## config.mk

```make
export PLATFORM = asap7
export DESIGN_NAME = bram_port_arbiter
export DESIGN_NICKNAME = d
export VERILOG_FILES = /design/src/rtl/bram_port_arbiter.sv
export SDC_FILE = /design/constraint.sdc
export NUM_CORES = 1
export LEC_CHECK = 0
export BUFFER_PORTS_ARGS = -buffer_cell BUFx2_ASAP7_75t_R
export CAP_MARGIN = 40
export CORE_MARGIN = 1
export CORE_UTILIZATION = 34
export CORNER = TC
export CTS_BUF_LIST = BUFx2_ASAP7_75t_R BUFx4_ASAP7_75t_R BUFx8_ASAP7_75t_R
export CTS_CLUSTER_SIZE = 28
export DETAILED_ROUTE_END_ITERATION = 10
export PLACE_DENSITY = 0.92
export SLEW_MARGIN = 20
export SYNTH_ARGS = -nofsm -noshare
export SYNTH_HDL_FRONTEND = slang
export SYNTH_SLANG_ARGS = --single-unit
```

## constraint.sdc

```tcl
# times in ps, capacitances in fF
create_clock -name clka -period 345 [get_ports clka]
set_clock_uncertainty 5 [all_clocks]
set_input_delay 17.25 -clock clka [delete_from_list [all_inputs] [get_ports clka]]
set_output_delay 17.25 -clock clka [all_outputs]
set_load 1 [all_outputs]
```

## src/rtl/bram_port_arbiter.sv

```systemverilog
`default_nettype none
// ============================================================================
//  Module   : bram_port_arbiter
//  Purpose  : Shares one native port of the 256 KB data BRAM (32-bit words,
//             4 byte enables, 1-cycle read latency) between two requesters
//             using round-robin arbitration. Byte addresses are converted to
//             word addresses. Misaligned or out-of-range requests are
//             answered with an error response and never reach the BRAM.
//  Ports    : clka/rsta           clock, synchronous active-high reset
//             req{0,1}_*          valid/ready request channel (we, addr, wdata)
//             rsp{0,1}_*          fixed-latency response (valid, rdata, err)
//             bram_*              native BRAM port (en, we, addr, din, dout)
//             err_count           saturating count of rejected requests
//  Revision : 1.0 - initial release
// ============================================================================
module bram_port_arbiter #(
  parameter int ADDR_W    = 16,
  parameter int ERR_CNT_W = 8
) (
  input  logic                 clka,
  input  logic                 rsta,
  // requester 0
  input  logic                 req0_valid,
  output logic                 req0_ready,
  input  logic [3:0]           req0_we,
  input  logic [31:0]          req0_addr,
  input  logic [31:0]          req0_wdata,
  output logic                 rsp0_valid,
  output logic [31:0]          rsp0_rdata,
  output logic                 rsp0_err,
  // requester 1
  input  logic                 req1_valid,
  output logic                 req1_ready,
  input  logic [3:0]           req1_we,
  input  logic [31:0]          req1_addr,
  input  logic [31:0]          req1_wdata,
  output logic                 rsp1_valid,
  output logic [31:0]          rsp1_rdata,
  output logic                 rsp1_err,
  // BRAM port
  output logic                 bram_en,
  output logic [3:0]           bram_we,
  output logic [ADDR_W-1:0]    bram_addr,
  output logic [31:0]          bram_din,
  input  logic [31:0]          bram_dout,
  // status
  output logic [ERR_CNT_W-1:0] err_count
);

  localparam logic [ERR_CNT_W-1:0] c_err_max = '1;

  // Arbitration state and registered response control
  logic                 r_last_grant;
  logic                 r_rsp_valid;
  logic                 r_rsp_sel;
  logic                 r_rsp_rd;
  logic                 r_rsp_err;
  logic [ERR_CNT_W-1:0] r_err_count;

  // Combinational grant path
  logic        w_grant;
  logic        w_sel;
  logic [3:0]  w_we;
  logic [31:0] w_addr;
  logic [31:0] w_wdata;
  logic        w_err;
  logic        w_legal;

  // No grant is issued while reset is held.
  assign w_grant = !rsta && (req0_valid || req1_valid);

  // Under contention the requester that did not win last time is chosen.
  always_comb begin
    if (req0_valid && req1_valid) begin
      w_sel = ~r_last_grant;
    end else begin
      w_sel = req1_valid;
    end
  end

  assign w_we    = w_sel ? req1_we    : req0_we;
  assign w_addr  = w_sel ? req1_addr  : req0_addr;
  assign w_wdata = w_sel ? req1_wdata : req0_wdata;

  // Reject word-misaligned addresses and anything beyond the BRAM size.
  assign w_err   = (w_addr[1:0] != 2'b00) || (w_addr[31:ADDR_W+2] != '0);
  assign w_legal = w_grant && !w_err;

  assign req0_ready = w_grant && !w_sel;
  assign req1_ready = w_grant &&  w_sel;

  assign bram_en   = w_legal;
  assign bram_we   = w_legal ? w_we : 4'b0000;
  assign bram_addr = w_addr[ADDR_W+1:2];
  assign bram_din  = w_wdata;

  always_ff @(posedge clka) begin
    if (rsta) begin
      r_last_grant <= 1'b1;
      r_rsp_valid  <= 1'b0;
      r_rsp_sel    <= 1'b0;
      r_rsp_rd     <= 1'b0;
      r_rsp_err    <= 1'b0;
      r_err_count  <= '0;
    end else begin
      r_rsp_valid <= w_grant;
      r_rsp_sel   <= w_sel;
      r_rsp_rd    <= w_legal && (w_we == 4'b0000);
      r_rsp_err   <= w_grant && w_err;
      if (w_grant) begin
        r_last_grant <= w_sel;
      end
      if (w_grant && w_err && (r_err_count != c_err_max)) begin
        r_err_count <= r_err_count + 1'b1;
      end
    end
  end

  // A response whose cycle coincides with reset is suppressed; the BRAM
  // read data is only forwarded for legal reads so writes/errors return 0.
  assign rsp0_valid = r_rsp_valid && !r_rsp_sel && !rsta;
  assign rsp1_valid = r_rsp_valid &&  r_rsp_sel && !rsta;
  assign rsp0_err   = rsp0_valid && r_rsp_err;
  assign rsp1_err   = rsp1_valid && r_rsp_err;
  assign rsp0_rdata = (rsp0_valid && r_rsp_rd) ? bram_dout : 32'h0;
  assign rsp1_rdata = (rsp1_valid && r_rsp_rd) ? bram_dout : 32'h0;

  assign err_count = r_err_count;

endmodule
`default_nettype wire

```

# Word level (Yosys, flattened, before mapping)
# Cells that the tools add are included.
# W data, S select, Z words.
# word_totals
reg_bits,13
input_bits,172
wordCells,41
# classes
addsub,1
n_eq_ne,1
muxes,7
bitwise,1
n_reduce_logical,25
# ops
op,n
$mux W32,4
$logic_and A1 B1 Y1,16
$reduce_bool A14 Y1,1
$add A8 B1 Y8 const B,1
$mux W4,2
$ne A8 B8 Y1 const B,1
$logic_not A1 Y1,4
$logic_not A4 Y1,1
$logic_or A1 B1 Y1,2
$reduce_bool A2 Y1,1
$mux W1,1
$not A1 Y1,1

# Logic depth before layout (Yosys ltp)
# Gate-level depths: netlist of run 1.
# depth
word_depth,8
mapped_depth,9

# Least setup slack after synthesis of run 1
# OpenSTA, ideal clock, no wires.
# synth_timing
path_type,register -> register
startpoint,register r_err_count[2] (netlist: err_count[2])
endpoint,register r_err_count[4] (netlist: err_count[4])
setup_time_ps,20.1
t_arrival_ps,256.8
required_time_ps,319.9
slack_ps,63.1
path_stages_with_launch,7
period_less_slack_ps,281.9
path_cell_list,DFFHQNx1 > OR4x1 > OR5x1 > AND2x2 > NAND3x1 > OR3x1 > AND3x2
# synth_via
elab_chain_cells,2
word_cells_on_any_way,3
# synth_lines
element,line_no,rtl
from (decl),58,logic [ERR_CNT_W-1:0] r_err_count;
from (signal assigned),114,r_err_count <= r_err_count + 1'b1;
branches (longest 2 deep; another with $add A8 B1 Y8),n/a,
# Several ways; the timed one is not identified.
# A chain may end at the register's enable or synchronous reset.

# Worst setup path in the final report of run 1
# layout_timing
startpoint,register r_last_grant
endpoint,output bram_we[2]
# layout_via
elab_chain_cells,8
word_cells_on_any_way,10
# layout_lines
element,line_no,rtl
from (decl),53,logic r_last_grant;
from (signal assigned),111,r_last_grant <= w_sel;
$not A1 Y1 *,75,w_sel = ~r_last_grant;
$mux W1 *,74,if (req0_valid && req1_valid) begin
$mux W32,82,assign w_addr = w_sel ? req1_addr : req0_addr;
$reduce_bool A14 Y1 or $reduce_bool A2 Y1 (tied branches),86,assign w_err = (w_addr[1:0] != 2'b00) || (w_addr[31:ADDR_W+2] != '0);
$logic_or A1 B1 Y1,86,
$logic_not A1 Y1,87,assign w_legal = w_grant && !w_err;
$logic_and A1 B1 Y1,87,
$mux W4 *,93,assign bram_we = w_legal ? w_we : 4'b0000;
to (decl),42,"output logic [3:0] bram_we,"
# Mark *: on every way between the ends. The rest lies on a longest branch, timed or not.

==> impl_results.md, run 1 <==
- Post-route core utilization: 65.8%
- Pwr/cell area: 3470 mW/mm²
- Total CTS buffers: 3
- First-pass GRT wire length: 1940 µm
- Synth async-reset ratio: 0%
- Setup crit start kind: flop
- Worst VDD drop: 1.17 mV
- CTS root buf: BUFx2
- Layout area overhead: 86.0%
- Routed via count: 3,835
- Post-detail-place hpwl: 1160 µm
- I/O Pins: 303
- CP endpoint kind: output port
- Yosys warns: 1
- Primary FF master, synth: DFFHQNx1
- Skew-Pair Late Insertion Delay: 42 ps
- Critical path class: reg -> out
- Post-DR vias/cell: 6.04
- Post-CTS sizing: 0
- Yosys reg bits: 13
- Outcome: complete, no violations
- Post-synthesis area per instance: 0.0974 µm²
- Vias in the first global route: 3,912
- Leak pwr: 0.0542 µW
- DR pass1 iterations: 3
- Final period util: 94.4%
- CTS tree: built
- Crit-path slowest cell: DFFHQNx1
- Worst min path class: in -> reg
- Final WS setup: 19.2 ps
- Clock-pin slew on the worst setup and hold paths: 24 ps
- WP data arrival: 304 ps
- Crit path cell chain: OA21x2, BUFx3, AND2x2, AO21x1, AND3x1, BUFx2
- Critical path fanouts, max: 55
- CP peak stage delay: 68 ps
- Post-synthesis sequential area ratio: 14.0%
- Residual overflow from global routing: 0
- Initial Utilization: 35.4%
- Synth top area share: 39.7%
- Leading area contributor after synthesis: AND2x2
- Die H: 10.9 µm
- Sum Neg Setup Slack: 0 ps
- Synth cell types: 24
- Cell area after placement: 50.0 µm²
- Share of layout cells above drive strength 1: 78.3%
- # H-tree levels: 1
- Post-route DRC: 0
- Fin cells: 635
- Clock Sinks: 13
- Post-Route WL: 1290 µm
- Pin count of the biggest net entering global routing: 56
- Avg WL per Cell: 2.03 µm
- Slew at the pin with the worst max-slew slack: 132 ps
- Full die area: 119 µm²
- DP Worst Slack: 53.1 ps
- Slew headroom: 58.9%
- Core footprint: 76.5 µm²
- Mapped Nets: 450
- Routed Antenna Nets: 0
- Cells after Synth: 278
- Inst Count DP: 630
- Die X: 10.9 µm
- Synth Cell Area: 27.1 µm²
- Worst Path Buf+Inv: 2
- Top post-synthesis cells by area: AND2x2 40%, AO21x1 18%, DFFHQNx1 14%, BUFx2 4.8%, OR4x1 3.0%
- Gpl congestion: 0.606
- IO buf count: 302
- Row Count: 32
- Setup violations, final: 0
- Max-Cap Viols: 0
- Fmax: 3070 MHz
- Max-slew violation count: 0
- Overall Global Routing Usage: 12.5%
- Setup repair after global routing missed its margin: no
- Final Net Count: 744
- CTS max path bufs: 2
- Tmin final: 326 ps
- # diodes: 0
- Post-route cell area: 50.4 µm²
- Delay-heaviest family, CP: buffers and inverters
- Initial DRC count: 54
- Required time worst endpoint: 323 ps
- Final hold vios: 0
-- cell usage in the layout, fill, tap and decap left out, types with 4 or more instances in the layout --
| cell type | instances |
|---|---|
| OR5x1 | 6 |
| BUFx3 | 5 |
| OA21x2 | 4 |
| AND3x1 | 7 |
| AO21x1 | 55 |
| NOR2x1 | 6 |
| AND2x2 | 123 |
| DFFHQNx1 | 13 |
| BUFx2 | 307 |
| INVx1 | 14 |
| OR4x1 | 8 |
| OR3x1 | 5 |
-- per-stage QoR --
step / hold WS, ps / power [µW]
finish: 9.28 / 175
global route: 9.88 / 181
CTS: 9.26 / 175
detailed placement: 42.9 / 150
floorplan: 31.5 / 93.2
global placement: 42.1 / 148
-- synth_stat cells, types with 2 or more instances --
cell type and count:
AND2x2 123, AO21x1 55, BUFx2 18, INVx1 14
DFFHQNx1 13, OR4x1 8, AND3x1 7, NOR2x1 6
OR5x1 6, OR3x1 5, OA21x2 4, AND3x2 2
AND4x1 2, NOR3x1 2, OA211x2 2, OAI21x1 2
OR4x2 2
-- final cells by class --
class	instances	area [µm²]
fillers	444	26.2
repair buffers	308	22.5
multi-input cells	231	21.2
flip-flops and latches	13	3.79
well taps	64	1.87
inverters	15	0.700
clock buffers	4	0.292
-- power by group --
group / switching, µW / internal (µW)
clock network: 14.7 / 11.8
logic: 38.6 / 62.4
registers: 1.30 / 45.7
total: 54.5 / 120
-- worst paths after layout --
path	startpoint	endpoint	slack (ps)	cells past startpoint
setup / recovery	r_last_grant	bram_we[2]	19	6
hold reg to reg	err_count[7]	err_count[7]	53	1
hold / removal	rsta	err_count[7]	9	3
setup reg to reg	err_count[0]	err_count[4]	54	6
-- timing repair --
item | CTS | global route
setup endpoints to repair | 0 | 0
hold endpoints to repair | 2 | 0
setup buffers | 0 | 0
hold buffers | 1 | 0
-- state kept, by name, summed over array words and instances, names as in the netlist --
name / flops
err_count: 8
r_last_grant: 1
r_rsp_valid: 1
r_rsp_rd: 1
r_rsp_err: 1
r_rsp_sel: 1
-- worst register-to-register path, delay by kind of cell (launching register included) --
kind | cells | stage delay [ps]
flops | 1 | 65
simple gates | 6 | 212
-- cells by family after synthesis --
kind of cell | Yosys count | share of synthesized area (%)
AOI/OAI and AO/OA | 64 | 21.4
DFF | 13 | 14.0
xor gates and xnor gates | 1 | 0.646
buffers and inverters | 34 | 7.75
and+or+nand+nor | 166 | 56.2
-- routing by layer --
layer	wire [µm]	global-route usage [%]	vias up
M5	132	6.97	2
M1	-	-	1508
M6	1	0.160	0
M3	523	23.3	435
M2	365	21.9	1735
M7	0	0	-
M4	265	9.84	155
No activity file was read; power rests on OpenSTA's default activity.
==> run 2: changes to the inputs <==
--- a/config.mk
+++ b/config.mk
@@ -5,8 +5,9 @@
 export SDC_FILE = /design/constraint.sdc
 export NUM_CORES = 1
 export LEC_CHECK = 0
+export ABC_CLOCK_PERIOD_IN_PS = 345
 export BUFFER_PORTS_ARGS = -buffer_cell BUFx2_ASAP7_75t_R
-export CAP_MARGIN = 40
+export CORE_ASPECT_RATIO = 1.75
 export CORE_MARGIN = 1
 export CORE_UTILIZATION = 34
 export CORNER = TC
==> run 2 against run 1 <==
  * First-iteration DRC count fell by 15%
  * Register-to-register slack got worse by 8 ps
  * Largest power group unchanged
  * Die area rose by 1.2%
  * Critical path type unchanged
  * Non-clock buffer count fell by 1
  * Global-route usage fell by 0.56 points
  * Sequential cell count did not move
  * Power rose by 3.5%
==> impl_results.md, run 2 (synthesis results as in run 1) <==
- Overall Global Routing Usage: 12.0% (-0.56 points)
- Setup crit start kind: flop
- Setup repair after global routing missed its margin: no
- Share of layout cells above drive strength 1: 78.2% (about the same)
- WP data arrival: 309 ps (+6 ps)
- Initial Utilization: 34.8% (-0.56 points)
- Post-DR vias/cell: 5.85 (-3.2%)
- Routed Antenna Nets: 0 (unchanged)
- Commonest non-fill, non-tap cell in the layout: BUFx2
- Setup Buffers After CTS: 0 (unchanged)
- CP endpoint kind: output port
- Critical path class: reg -> out
- Pwr/cell area: 3530 mW/mm² (+2.0%)
- CTS max path bufs: 2 (unchanged)
- Reg2reg start: err_count[2]
- Initial DRC count: 46 (-15%)
- Slew headroom: 69.9% (+11 points)
- Fillers: 421 (-5.2%)
- Full die area: 121 µm² (+1.2%)
- Worst VDD drop: 1.46 mV (+24%)
- Setup violations, final: 0 (unchanged)
- Routed wl M3: 521 µm (-0.38%)
- Residual overflow from global routing: 0 (unchanged)
- # H-tree levels: 1 (unchanged)
- Max-slew violation count: 0 (unchanged)
- Gpl congestion: 0.616 (+1.8%)
- Outcome: complete, no violations
- # diodes: 0 (unchanged)
- Most frequent cells in the layout: 304 x BUFx2, 123 x AND2x2, 55 x AO21x1
- Sum Neg Setup Slack: 0 ps (unchanged)
- Critical path fanouts, max: 16 (-71%)
- CTS tree: built
- Largest register FFs: 8 (unchanged)
- Post-Route WL: 1250 µm (-3.3%)
- First-pass GRT wire length: 1890 µm (-2.6%)
- Final hold vios: 0 (unchanged)
- Die X: 8.75 µm (-20%)
- Post-detail-place hpwl: 1130 µm (-3.3%)
- Clock Sinks: 13 (unchanged)
- Total power: 181 µW (+3.5%)
- M2 wire length: 343 µm (-6.0%)
- Die H: 13.8 µm (+26%)
- Final period util: 96.2% (+1.7 points)
- Post-route DRC: 0 (unchanged)
- Skew-Pair Late Insertion Delay: 49 ps (+7 ps)
- Slew at the pin with the worst max-slew slack: 96.2 ps (-35.3 ps)
- Core footprint: 77.7 µm² (+1.6%)
- Clock-pin slew on the worst setup and hold paths: 17 ps (-7 ps)
- Avg WL per Cell: 1.90 µm (-6.4%)
- Required time worst endpoint: 323 ps (about the same)
- Layout area overhead: 88.8%
- Tmin final: 332 ps (+5.90 ps)
- Worst min path class: in -> reg
- Hold_sp: rsta
- Crit. Startpoint: r_last_grant
- DR pass1 iterations: 4 (+1)
- CTS root buf: BUFx4
- Vias in the first global route: 3,892 (-0.51%)
- DR top layer: M6
- Routed via count: 3,836 (+0.026%)
- Leak pwr: 0.0545 µW (+0.51%)
- Final Net Count: 743 (-0.13%)
- IO buf count: 302 (unchanged)
- M4 WL: 260 µm (-1.9%)
- Fmax: 3010 MHz (-1.8%)
- Max-Cap Viols: 0 (unchanged)
- Total CTS buffers: 3 (unchanged)
- Pin count of the biggest net entering global routing: 55 (-1.8%)
- Row Count: 43 (+34%)
- I/O Pins: 303 (unchanged)
-- run 2: final cells by class --
type                       instances  area, µm²  area share [%]
clock buffer                       4      0.379           0.742
tap                               86       2.51            4.91
sequential                        13       3.79            7.42
multi-input combinational        231       21.2            41.4
inverter                          15      0.700            1.37
timing repair buffer             307       22.6            44.1
-- run 2: repair_timing --
item                                   4_1_cts  5_1_grt
hold buffers                                 1        0
resized for setup                            0        0
endpoints found under the hold margin        2        0
-- run 2: path summary, 6_finish.rpt --
check	end	cells after the start	slack, ps
worst max-delay path	bram_we[1]	5	13
worst min register to register	err_count[7]	1	53
worst max register to register	err_count[4]	6	47
worst min-delay path	err_count[7]	3	5
-- run 2: power by group --
| part | total (µW) | switching, µW | internal, µW |
|---|---|---|---|
| clock network | 32.6 | 14.2 | 18.5 |
| registers | 47.4 | 1.30 | 46.1 |
| logic | 101 | 38.2 | 62.4 |
| total | 181 | 53.6 | 127 |
-- run 2: layer usage --
layer / up-vias / GRT usage [%]
M1: 1506 / -
M6: 0 / 0
M2: 1750 / 20.8
M3: 434 / 22.8
M5: 2 / 6.79
M7: - / 0
M4: 144 / 8.97
-- run 2: stage by stage --
stage | instance area (µm²) | utilization [%] | worst slack [ps] | hold WS (ps) | std cells
after floorplan | 27.1 | - | 63.1 | 31.5 | 278
after global placement | 50.7 | 65.2 | 54.7 | 40.7 | 651
after detailed placement | 50.7 | 65.2 | 48.4 | 42.3 | 651
after CTS | 51.1 | 65.8 | 12.4 | 4.19 | 656
after global routing | 51.1 | 65.8 | 0.909 | 4.61 | 656
final | 51.1 | 65.8 | 13.3 | 4.53 | 656
-- run 2: worst max-delay path, cell delays in order, from the launching register on --
cell	delay (ps)
DFFHQNx1	65
OA21x2	51
OR4x2	62
NAND2x2	30
AND3x1	31
BUFx2	20
